`config.mk`:
```
export PLATFORM = asap7
export DESIGN_NAME = alu_bit_serial_ctrl
export DESIGN_NICKNAME = d
export VERILOG_FILES = /design/src/rtl/alu_bit_serial_ctrl.sv
export SDC_FILE = /design/constraint.sdc
export NUM_CORES = 1
export LEC_CHECK = 0
export ABC_AREA = 1
export BUFFER_PORTS_ARGS = -buffer_cell BUFx2_ASAP7_75t_R
export CORE_MARGIN = 1
export CORE_UTILIZATION = 42
export CORNER = BC
export DETAILED_ROUTE_END_ITERATION = 10
export GPL_TIMING_DRIVEN = 0
export PLACE_DENSITY = 0.65
export SYNTH_ARGS = -nofsm -noshare
export SYNTH_HDL_FRONTEND = slang
export SYNTH_SLANG_ARGS = --single-unit
```
`constraint.sdc`:
```
# times in ps, capacitances in fF
create_clock -name clk -period 320 [get_ports clk]
set_input_delay 0 -clock clk [delete_from_list [all_inputs] [get_ports clk]]
set_output_delay 0 -clock clk [all_outputs]
set_load 5 [all_outputs]
```
`src/rtl/alu_bit_serial_ctrl.sv`:
```
// rtl/alu_bit_serial_ctrl.sv - bit-serial ALU initiator driving one external 1-bit slice
// Optional feature macro: ZERO_FLAG_EN (adds the zero output and its register).
module alu_bit_serial_ctrl #(
    parameter int WIDTH = 8
) (
    input  logic             clk,
    input  logic             rst_n,
    input  logic             start,
    input  logic [2:0]       op,
    input  logic [WIDTH-1:0] a_in,
    input  logic [WIDTH-1:0] b_in,
    output logic             busy,
    output logic             done,
    output logic [WIDTH-1:0] result,
    output logic             carry,
`ifdef ZERO_FLAG_EN
    output logic             zero,
`endif
    output logic [2:0]       slice_sel,
    output logic             slice_a,
    output logic             slice_b,
    input  logic             slice_dout,
    input  logic             slice_cout
);

    localparam int CW = (WIDTH > 1) ? $clog2(WIDTH) : 1;
    localparam logic [CW-1:0] LAST_BIT = CW'(WIDTH - 1);

    localparam logic [2:0] OP_AND  = 3'b000;
    localparam logic [2:0] OP_OR   = 3'b001;
    localparam logic [2:0] OP_ADD  = 3'b010;
    localparam logic [2:0] OP_SUB  = 3'b011;
    localparam logic [2:0] OP_LESS = 3'b100;

    typedef enum logic [1:0] {
        S_IDLE = 2'b00,
        S_RUN  = 2'b01,
        S_DONE = 2'b10
    } state_t;

    state_t            state_q, state_d;
    logic [2:0]        op_q;
    logic [WIDTH-1:0]  a_sh_q;
    logic [WIDTH-1:0]  b_sh_q;
    logic [WIDTH-1:0]  res_q;
    logic [CW-1:0]     cnt_q;
    logic              c_q;
    logic              carry_q;

    logic              accept;
    logic              running;
    logic              last_bit;
    logic [2:0]        sel_map;
    logic              is_less;
    logic              is_arith;
    logic              r_bit;
    logic              c_next;

    assign running  = (state_q == S_RUN);
    assign accept   = start && !running;
    assign last_bit = running && (cnt_q == LAST_BIT);
    assign is_less  = (op_q == OP_LESS);
    assign is_arith = (sel_map == OP_ADD) || (sel_map == OP_SUB);

    // LESS is an unsigned compare done as a subtract; unused opcodes fall back to ADD.
    always_comb begin
        sel_map = OP_ADD;
        case (op_q)
            OP_AND:  sel_map = OP_AND;
            OP_OR:   sel_map = OP_OR;
            OP_SUB:  sel_map = OP_SUB;
            OP_LESS: sel_map = OP_SUB;
            default: sel_map = OP_ADD;
        endcase
    end

    // The slice only gives a half add/sub, so the running carry/borrow is folded in here.
    always_comb begin
        r_bit  = slice_dout;
        c_next = 1'b0;
        if (sel_map == OP_ADD) begin
            r_bit  = slice_dout ^ c_q;
            c_next = slice_cout | (slice_dout & c_q);
        end else if (sel_map == OP_SUB) begin
            r_bit  = slice_dout ^ c_q;
            c_next = slice_cout | (~slice_dout & c_q);
        end
    end

    always_ff @(posedge clk or negedge rst_n) begin
        if (!rst_n) begin
            state_q <= S_IDLE;
        end else begin
            state_q <= state_d;
        end
    end

    always_comb begin
        state_d = state_q;
        case (state_q)
            S_IDLE:  state_d = accept ? S_RUN : S_IDLE;
            S_RUN:   state_d = last_bit ? S_DONE : S_RUN;
            S_DONE:  state_d = accept ? S_RUN : S_IDLE;
            default: state_d = S_IDLE;
        endcase
    end

    always_comb begin
        busy      = running;
        done      = (state_q == S_DONE);
        slice_sel = running ? sel_map : 3'b000;
        slice_a   = running & a_sh_q[0];
        slice_b   = running & b_sh_q[0];
    end

    always_ff @(posedge clk or negedge rst_n) begin
        if (!rst_n) begin
            op_q    <= 3'b000;
            a_sh_q  <= '0;
            b_sh_q  <= '0;
            res_q   <= '0;
            cnt_q   <= '0;
            c_q     <= 1'b0;
            carry_q <= 1'b0;
        end else if (accept) begin
            op_q    <= op;
            a_sh_q  <= a_in;
            b_sh_q  <= b_in;
            res_q   <= '0;
            cnt_q   <= '0;
            c_q     <= 1'b0;
            carry_q <= 1'b0;
        end else if (running) begin
            a_sh_q <= a_sh_q >> 1;
            b_sh_q <= b_sh_q >> 1;
            cnt_q  <= cnt_q + 1'b1;
            c_q    <= c_next;
            if (last_bit && is_less) begin
                res_q <= {{(WIDTH-1){1'b0}}, c_next};
            end else begin
                res_q <= {r_bit, res_q[WIDTH-1:1]};
            end
            if (last_bit) begin
                carry_q <= is_arith & ~is_less & c_next;
            end
        end
    end

    assign result = res_q;
    assign carry  = carry_q;

`ifdef ZERO_FLAG_EN
    logic zero_q;

    // For LESS the committed difference bits are discarded, so zero follows the compare outcome.
    always_ff @(posedge clk or negedge rst_n) begin
        if (!rst_n) begin
            zero_q <= 1'b0;
        end else if (accept) begin
            zero_q <= 1'b1;
        end else if (running) begin
            if (last_bit && is_less) begin
                zero_q <= ~c_next;
            end else if (r_bit) begin
                zero_q <= 1'b0;
            end
        end
    end

    assign zero = zero_q;
`endif

endmodule

```
**Yosys cells after proc, flatten, opt, wreduce, memory -nomap -nowiden**

Cells that the tools add are included.
Widths: inputs -> output; s select.

- Register bits after elaboration: 34
- Bits in latches: 0
- Bits in writable memories: 0
- Memory bits (read-only): 0
- Input port bits: 24
- Word-level logic and storage cells: 63
- Memories: 0

- $add $sub $neg: 1
- Multipliers: 0
- Div/mod/pow operators: 0
- Magnitude comparators: 0
- Equal/unequal tests: 8
- Shifts and indexed selects: 0
- Muxes and demuxes: 23
- Bitwise logic cells: 11
- Reduce and logical (&&, ||, !) cells: 12

Operators by type and width:

| kind | count |
|---|---|
| $mux 8 | 7 |
| $mux 1 | 10 |
| $eq 3x2->1 const B | 3 |
| $mux 3 | 3 |
| $and 1x1->1 | 6 |
| $eq 3x3->1 const B | 2 |
| $pmux 2 s3 | 1 |
| $pmux 2 s2 | 1 |
| $reduce_bool 2->1 | 2 |
| $reduce_or 2->1 | 2 |
| $add 3x1->3 const B | 1 |
| $eq 3x1->1 const B | 1 |
| $logic_and 1x1->1 | 3 |
| $logic_not 3->1 | 1 |
| $eq 2x1->1 const B | 1 |
| $eq 2x2->1 const B | 1 |
| $logic_not 2->1 | 1 |
| $mux 2 | 1 |
| $not 1->1 | 2 |
| $or 1x1->1 | 2 |
| $reduce_and 2->1 | 1 |
| $logic_not 1->1 | 1 |
| $logic_or 1x1->1 | 1 |
| $xor 1x1->1 | 1 |

**Depth between registers and ports, before layout**

Gate-level depths: netlist of the first run.

- Depth after elaboration: 10
- Gate-level depth with buffers: 7

**Least setup slack after synthesis of the first run**

OpenSTA, ideal clock, no wires.

- Path kind: register -> register
- Start: register state_q[0]
- End: register op_q[1]
- Arrival: 141.0 ps
- Setup slack: 164.4 ps
- Cell stages (with the launch flop): 8
- Buffers on the path: 2
- Path through: DFFASRHQNx1 > INVx3 > AND2x4 > BUFx12f > NOR2x2 > BUFx6f > NOR2x1 > AO21x2

- Word-level cells in the longest chain between the ends: 3

RTL lines:

| element | RTL line | RTL |
|---|---|---|
| start: declaration | 41 | `state_t state_q, state_d;` |
| start signal: assignment | 94 | `state_q <= state_d;` |
| $eq 2x1->1 | 59 | `assign running = (state_q == S_RUN);` |
| named net busy | 12 | `output logic busy,` |
| $logic_not 1->1 | 60 | `assign accept = start && !running;` |
| $logic_and 1x1->1 | 60 |  |
| end signal: assignment | 126 | `op_q <= op;` |
| end: declaration | 42 | `logic [2:0] op_q;` |

The timed path passes the listed nets, and every way through them passes these cells.
A chain may end at the register's enable or synchronous reset.

**Worst setup path in the final report of the first run**

- Start: register state_q[0]
- End: register a_sh_q[1]

- Word-level cells in the longest chain between the ends: 4

RTL lines:

| element | RTL line | RTL |
|---|---|---|
| $eq 2x1->1 (*) | 59 |  |
| $logic_not 1->1 | 60 |  |
| $logic_and 1x1->1 | 60 |  |
| $mux 8 / $reduce_bool 2->1 (equally long branches) | n/a |  |
| end signal: assignment | 127 | `a_sh_q <= a_in;` |
| end signal: assignment | 134 | `a_sh_q <= a_sh_q >> 1;` |
| end: declaration | 43 | `logic [WIDTH-1:0] a_sh_q;` |

Mark *: on every way between the ends. The rest lies on a longest branch, timed or not.

==> results of run 1 <==
## power by group through the flow
stage,registers [uW],logic [uW],clock network (uW)
after detailed placement,285,438,0
final,280,505,95.7
after global placement,284,436,0
after floorplan,281,364,0
after CTS,280,504,97.2
after global routing,284,530,101
## tightest hold or removal path, delay by kind of cell
kind | cells | cell delay [ps]
buffers and inverters | 3 | 69
## per-stage QoR
| step | setup slack (ps) | std cells | power, uW | hold WS [ps] |
|---|---|---|---|---|
| after floorplan | 164.4 | 197 | 644.6 | -16.90 |
| after global placement | 152.8 | 291 | 719.7 | 14.72 |
| after detailed placement | 152.7 | 291 | 722.6 | 14.85 |
| after CTS | 135.6 | 363 | 881.8 | 0.8613 |
| after global routing | 128.2 | 363 | 914.6 | 1.609 |
| final | 133.5 | 363 | 880.3 | -0.5204 |
## final timing paths
path                             endpoint  depth (start not counted)
min in group clk                result[7]                          4
worst min register to register  result[6]                          2
worst max register to register  a_sh_q[1]                          6
max in group asynchronous        cnt_q[0]                          3
worst max-delay path            a_sh_q[1]                          6
worst min-delay path            a_sh_q[0]                          3
## flip-flops by register name, summed over array words and instances (netlist names)
name and cells:
op_q 3, cnt_q 3, c_q 1, state_q 2
result 8, carry 1, b_sh_q 8, a_sh_q 8
## cells by family after synthesis
family                    after synthesis  share of synthesized area [%]
buffers and inverters                  45                          10.68
AOI/OAI and AO/OA                      42                          21.72
and+or+nand+nor                        40                          15.00
DFF                                    34                          51.61
other                                   2                         0.3503
xor gates and xnor gates                1                         0.6421
## layout by cell type (no fill, tap or decap)
master / instances
AO22x1_ASAP7_75t_R: 11
AO221x2_ASAP7_75t_R: 9
TIELOx1_ASAP7_75t_R: 1
INVx3_ASAP7_75t_R: 3
AND2x4_ASAP7_75t_R: 1
XOR2x2_ASAP7_75t_R: 1
AO32x1_ASAP7_75t_R: 1
AO21x2_ASAP7_75t_R: 1
AO21x1_ASAP7_75t_R: 4
NOR2x1_ASAP7_75t_R: 10
AOI21x1_ASAP7_75t_R: 2
NOR2x2_ASAP7_75t_R: 2
NAND2x1_ASAP7_75t_R: 8
BUFx8_ASAP7_75t_R: 1
OA21x2_ASAP7_75t_R: 5
TIEHIx1_ASAP7_75t_R: 34
INVx1_ASAP7_75t_R: 35
AND2x2_ASAP7_75t_R: 2
AND3x1_ASAP7_75t_R: 16
BUFx6f_ASAP7_75t_R: 3
BUFx12f_ASAP7_75t_R: 1
AO221x1_ASAP7_75t_R: 5
NOR3x1_ASAP7_75t_R: 1
DFFASRHQNx1_ASAP7_75t_R: 34
OAI21x1_ASAP7_75t_R: 3
AO22x2_ASAP7_75t_R: 1
BUFx2_ASAP7_75t_R: 112
## timing repair
action	in CTS	in global routing
hold buffers	64	0
hold endpoints to repair	58	0
resized for setup	0	0
## per-layer routing
layer	vias up	routed length, um
M2	1099	193
M3	91	233
M6	0	0
M7	-	0
M1	794	-
M4	37	36
M5	0	33
## final cells by class
| class | instances | share of cell area [%] |
|---|---|---|
| Buffer | 9 | 2.942 |
| Clock buffer | 6 | 1.491 |
| Clock inverter | 2 | 0.4031 |
| Inverter | 36 | 4.434 |
| Multi-Input combinational cell | 83 | 25.80 |
| Sequential cell | 34 | 35.63 |
| Tap cell | 56 | 4.514 |
| Tie cell | 35 | 4.232 |
| Timing Repair Buffer | 102 | 20.56 |
==> flow_summary.rst, run 1 <==
.. list-table::
   :header-rows: 1

   * - Metric
     - Value
   * - Internal Pwr Total
     - 528.3 uW
   * - Number of unique standard cell types used by synthesis
     - 26
   * - RSZ-0062 raised after global routing
     - false
   * - Row count
     - 28
   * - Ranking of synthesized cells by instance count
     - INVx1_ASAP7_75t_R (35), DFFASRHQNx1_ASAP7_75t_R (34), AND3x1_ASAP7_75t_R (16), AO22x1_ASAP7_75t_R (11), NOR2x1_ASAP7_75t_R (10)
   * - Period Utilization, post-route
     - 58.29%
   * - Post-synthesis instance area
     - 24.98 um2
   * - Number of fillers in the final layout
     - approximately 330
   * - Vias/cell
     - 5.567
   * - FFs w/ async S/R, synth
     - 100.0%
   * - Number of cells produced by synthesis
     - 164
   * - Result of the run
     - finished, violations left
   * - Placed wire-length estimate after detailed placement
     - 327.7 um
   * - Aggregate negative setup slack
     - 0 ps
   * - Via count of the first global-routing pass
     - slightly below 2000
   * - Routed vias
     - 2021
   * - Net count of the finished layout
     - 330
   * - Reg2reg setup slack
     - 133 ps
   * - Maximum vdd ir drop
     - 4513 uV
   * - Global-route total usage across every layer
     - 6.974%
   * - Placeable core region
     - 57.97 um2
   * - Type of the setup path with the least slack
     - reg2reg
   * - M2 Resource Use GR
     - 15.26%
   * - Global-route wire length before repair
     - 865 um
   * - Post-route antenna net violation count
     - 0
   * - P_sw
     - approximately 350 uW
   * - Maximum fanout encountered on the critical timing path
     - 10
   * - Peak-usage layer in the global routing report
     - M2
   * - Most used flip-flop cell after synthesis
     - DFFASRHQNx1_ASAP7_75t_R
   * - Sequential fraction of the synthesis area
     - 51.61%
   * - Slew Limit Headroom
     - between 60 and 70%
   * - Number of synthesized register bits
     - 34
   * - Setup violators final
     - 0
   * - Proportion of netlist area held by the largest area contributor
     - 51.61%
   * - Worst setup SP type
     - flop
   * - Global route overflow
     - 0
   * - Violations in the final reports
     - hold timing
   * - Clock latency of the later-clocked register in the worst-skew pair
     - 38 ps
   * - Number of design rule violations left after detail routing
     - 0
   * - Diodes inserted
     - 0
   * - Crit path buffers/inverters
     - 3
   * - Routing usage on M3
     - 12.98%
   * - Share of cells above drive strength 1
     - 46.25%
   * - Buffers added on ports
     - 38
   * - Class of the most critical hold timing path
     - in2async
   * - Cell family contributing the most delay on the critical path
     - buffers and inverters
   * - Routed Wire Length
     - 497 um
   * - CTS root buffer
     - BUFx2_ASAP7_75t_R
   * - TritonCTS clock tree
     - done
   * - Clock group share of total power
     - 10.9%
   * - Seq pwr share
     - 31.8%
   * - Most frequent CP cell
     - BUFx2_ASAP7_75t_R
   * - Clock slew seen by the registers of the worst setup and hold paths
     - between 20 and 25 ps
   * - Worst setup path startpoint
     - state_q[0]
   * - Drt wl/cell
     - between 1 and 1.5 um
   * - Period minus WS final
     - 186.5 ps
   * - Count of final max-slew check failures
     - 0
   * - Die Width
     - 9.711 um
   * - I/O pin total
     - 40
   * - Number of detailed-route iterations in the first pass
     - 3
   * - Post-CTS setup buffers
     - 0
   * - Signed area change from the synthesized netlist to the final layout
     - 44.83%
   * - Worst path cell trace
     - INVx3 -> AND2x4 -> NOR2x1 -> BUFx2 -> AO221x2 -> BUFx2
   * - Required time at the worst-slack endpoint
     - about 350 ps
   * - Max-cap viol count
     - 0
   * - Area of the multi-input gates
     - 9.331 um2
   * - Maximum operating frequency
     - ~5400 MHz
   * - Post-place instance area
     - 30.82 um2
   * - Worst hold margin
     - -0.5204 ps
   * - Syn avg cell area
     - ~0.15 um2
   * - Synth area leader
     - DFFASRHQNx1_ASAP7_75t_R
   * - Area of the die
     - 94.30 um2
   * - Ranking of synthesized cells by area
     - DFFASRHQNx1_ASAP7_75t_R (52%), INVx1_ASAP7_75t_R (6.1%), AO22x1_ASAP7_75t_R (5.8%)
   * - Hold violation total from the final report
     - 4
   * - Fraction of power consumed by combinational cells
     - ~57%
   * - Share of total power consumed by net switching
     - 39.99%
   * - Yosys warning total
     - 1
   * - Sort of element at the end of the critical path
     - flop
   * - Gp weighted congestion
     - 0.5060
   * - Actual transition at the worst max-transition pin
     - 115.2 ps
   * - Worst-path cell with the longest stage delay
     - DFFASRHQNx1_ASAP7_75t_R
   * - Number of buffers on the longest clock path
     - 2
   * - Num CTS Buffers
     - 5
   * - Vertical die dimension
     - 9.711 um
   * - Critical path arrival
     - roughly 210 ps
   * - Final core utilization
     - 62.40%
   * - Library cell with the highest instance count after synthesis
     - INVx1_ASAP7_75t_R
   * - Iteration-0 DRC count of the detailed router
     - 30
   * - Final Skew
     - between 2 and 3 ps
   * - H-tree lvl count
     - 2
   * - Total leakage power
     - ~0.016 uW
   * - Initial core utilization
     - a little over two fifths
   * - Slowest stage delay, CP
     - 51 ps
   * - Largest net degree at the start of global routing
     - 35
   * - Area used by sequential logic in the layout
     - ~13 um2
   * - Cell area power density
     - 24340 nW/um2
   * - Total clock sinks
     - 34
   * - Post-route cell area
     - about 36 um2
   * - M4 routing resource usage after global routing
     - under 10%
   * - Startpoint of the most critical register-to-register path
     - state_q[0]
No activity file was read; power rests on OpenSTA's default activity.
==> run 2, diff against run 1 <==
Clock period 320 ps to 190 ps, I/O delays scaled along.
==> flow_summary.rst, run 2 (synthesis results as in run 1) <==
.. list-table::
   :header-rows: 1

   * - Metric
     - Value
   * - Via count of the first global-routing pass
     - 1986
   * - Worst-path cell with the longest stage delay
     - DFFASRHQNx1_ASAP7_75t_R
   * - Number of detailed-route iterations in the first pass
     - 3
   * - Placeable core region
     - 57.97 um2
   * - Worst setup SP type
     - flop
   * - Routed vias
     - 2021
   * - Number of fillers in the final layout
     - between 300 and 400
   * - I/O pin total
     - 40
   * - Required time at the worst-slack endpoint
     - roughly 220 ps
   * - CTS root buffer
     - BUFx2_ASAP7_75t_R
   * - Row count
     - 28
   * - Total leakage power
     - ~0.016 uW
   * - Largest net degree at the start of global routing
     - 35
   * - Global-route total usage across every layer
     - about 7%
   * - Highest-count cells in the layout ignoring fill and taps
     - BUFx2_ASAP7_75t_R (111), INVx1_ASAP7_75t_R (35), DFFASRHQNx1_ASAP7_75t_R (34), TIEHIx1_ASAP7_75t_R (34), AND3x1_ASAP7_75t_R (16)
   * - Critical path arrival
     - 208 ps
   * - Clock slew seen by the registers of the worst setup and hold paths
     - 25 ps
   * - Period Utilization, post-route
     - 95.54%
   * - Routed Wire Length
     - ~500 um
   * - RSZ-0062 raised after global routing
     - false
   * - TritonCTS clock tree
     - done
   * - Period minus WS final
     - 181.5 ps
   * - Diodes inserted
     - 0
   * - Maximum operating frequency
     - 5509 MHz
   * - Result of the run
     - finished, violations left
   * - Count of final max-slew check failures
     - 0
   * - Max-cap viol count
     - 0
   * - H-tree lvl count
     - 2
   * - Area of the die
     - 94.30 um2
   * - Cell family contributing the most delay on the critical path
     - buffers and inverters
   * - Vertical die dimension
     - a little under 10 um
   * - Final Skew
     - about 2.9 ps
   * - Iteration-0 DRC count of the detailed router
     - 30
   * - Violations in the final reports
     - hold timing
   * - Drt wl/cell
     - 1.369 um
   * - Placed wire-length estimate after detailed placement
     - 327.7 um
   * - Routed length on M2
     - 193 um
   * - Net count of the finished layout
     - between 300 and 400
   * - Share of cells above drive strength 1
     - 46.25%
   * - Sort of element at the end of the critical path
     - flop
   * - Number of buffers on the longest clock path
     - 2
   * - Crit path buffers/inverters
     - 3
   * - Buffers added on ports
     - 38
   * - Setup violators final
     - 0
   * - Number of design rule violations left after detail routing
     - 0
   * - Maximum fanout encountered on the critical timing path
     - 10
   * - Initial core utilization
     - ~43%
   * - Total clock sinks
     - 34
   * - Vias/cell
     - 5.567
   * - Type of the setup path with the least slack
     - reg2reg
   * - Clock latency of the later-clocked register in the worst-skew pair
     - 38 ps
   * - Worst path cell trace
     - INVx3 -> AND2x4 -> NOR2x1 -> BUFx3 -> AO221x2 -> BUFx2
   * - Most common cell after layout, fill and taps aside
     - BUFx2_ASAP7_75t_R
   * - Hold violation total from the final report
     - 4
   * - Post-CTS setup buffers
     - 0
   * - Aggregate negative setup slack
     - 0 ps
   * - Setup slack after layout
     - 8.469 ps
   * - Signed area change from the synthesized netlist to the final layout
     - 44.89%
   * - Global-route wire length before repair
     - 865 um
   * - Dpl ws
     - 22.66 ps
   * - Gp weighted congestion
     - 0.5060
   * - Actual transition at the worst max-transition pin
     - 115.2 ps
   * - Slew Limit Headroom
     - 64.01%
   * - Num CTS Buffers
     - 5
   * - Global route overflow
     - 0
   * - Overall power of the completed layout
     - around 1500 uW
   * - M4 layer wire length in the routed design
     - 36 um
   * - Class of the most critical hold timing path
     - in2async
   * - Slowest stage delay, CP
     - 51 ps
   * - Die Width
     - 9.711 um
   * - Worst hold margin
     - -0.5204 ps
   * - Maximum vdd ir drop
     - 7608 uV
   * - Post-route antenna net violation count
     - 0
   * - Cell area power density
     - between 40000 and 50000 nW/um2
   * - Total M3 wirelength after detailed routing
     - 233 um
## run 2: cell types whose count changed in the layout (fill, tap and decap cells not counted)
cell | previous run | this run
BUFx3_ASAP7_75t_R | 0 | 1
BUFx2_ASAP7_75t_R | 112 | 111
## run 2: per-layer routing
layer,share of wire (%),GRT usage (%),up-vias
M6,0,0,0
M7,0,0,-
M4,7.2,2.109,37
M3,47,12.98,91
M1,-,-,794
M2,39,15.26,1099
M5,6.6,4.046,0
## run 2: final cells by class
cell class | instances | area [um2] | area share (%)
Buffer | 9 | 1.079 | 2.981
Clock buffer | 6 | 0.5395 | 1.491
Clock inverter | 2 | 0.1458 | 0.4029
Inverter | 36 | 1.604 | 4.432
Multi-Input combinational cell | 83 | 9.331 | 25.79
Sequential cell | 34 | 12.89 | 35.62
Tap cell | 56 | 1.633 | 4.512
Tie cell | 35 | 1.531 | 4.230
Timing Repair Buffer | 102 | 7.436 | 20.55
## run 2: final timing paths
| path | from | slack, ps | depth (start not counted) | to |
|---|---|---|---|---|
| min reg2reg | result[7] | 47 | 2 | result[6] |
| min in group clk | slice_dout | 3 | 4 | result[7] |
| min | rst_n | -0.5 | 3 | a_sh_q[0] |
| max | state_q[0] | 8 | 6 | a_sh_q[1] |
| max reg2reg | state_q[0] | 8 | 6 | a_sh_q[1] |
| max in group asynchronous | rst_n | 164 | 3 | cnt_q[0] |
## run 2: worst min-delay path, delay by kind of cell
kind | cells | cell delay, ps
buffers and inverters | 3 | 69
## run 2: power by group
group | switching [uW] | internal, uW | leakage [uW]
clock network | 96.3 | 64.9 | 0.000468
registers | 62.4 | 409 | 0.00374
logic | 434 | 417 | 0.0121
## run 2: stage by stage
| stage | cell area (um2) | instances | util (%) |
|---|---|---|---|
| after floorplan | 26.42 | 197 | - |
| after global placement | 30.82 | 291 | 53.17 |
| after detailed placement | 30.82 | 291 | 53.17 |
| after CTS | 36.17 | 363 | 62.40 |
| after global routing | 36.19 | 363 | 62.42 |
| final | 36.19 | 363 | 62.42 |
## run 2: what timing repair did
item / CTS / global route
hold buffers: 64 / 0
setup endpoints to repair: 0 / 2
resized for setup: 0 / 1
endpoints found under the hold margin: 58 / 0
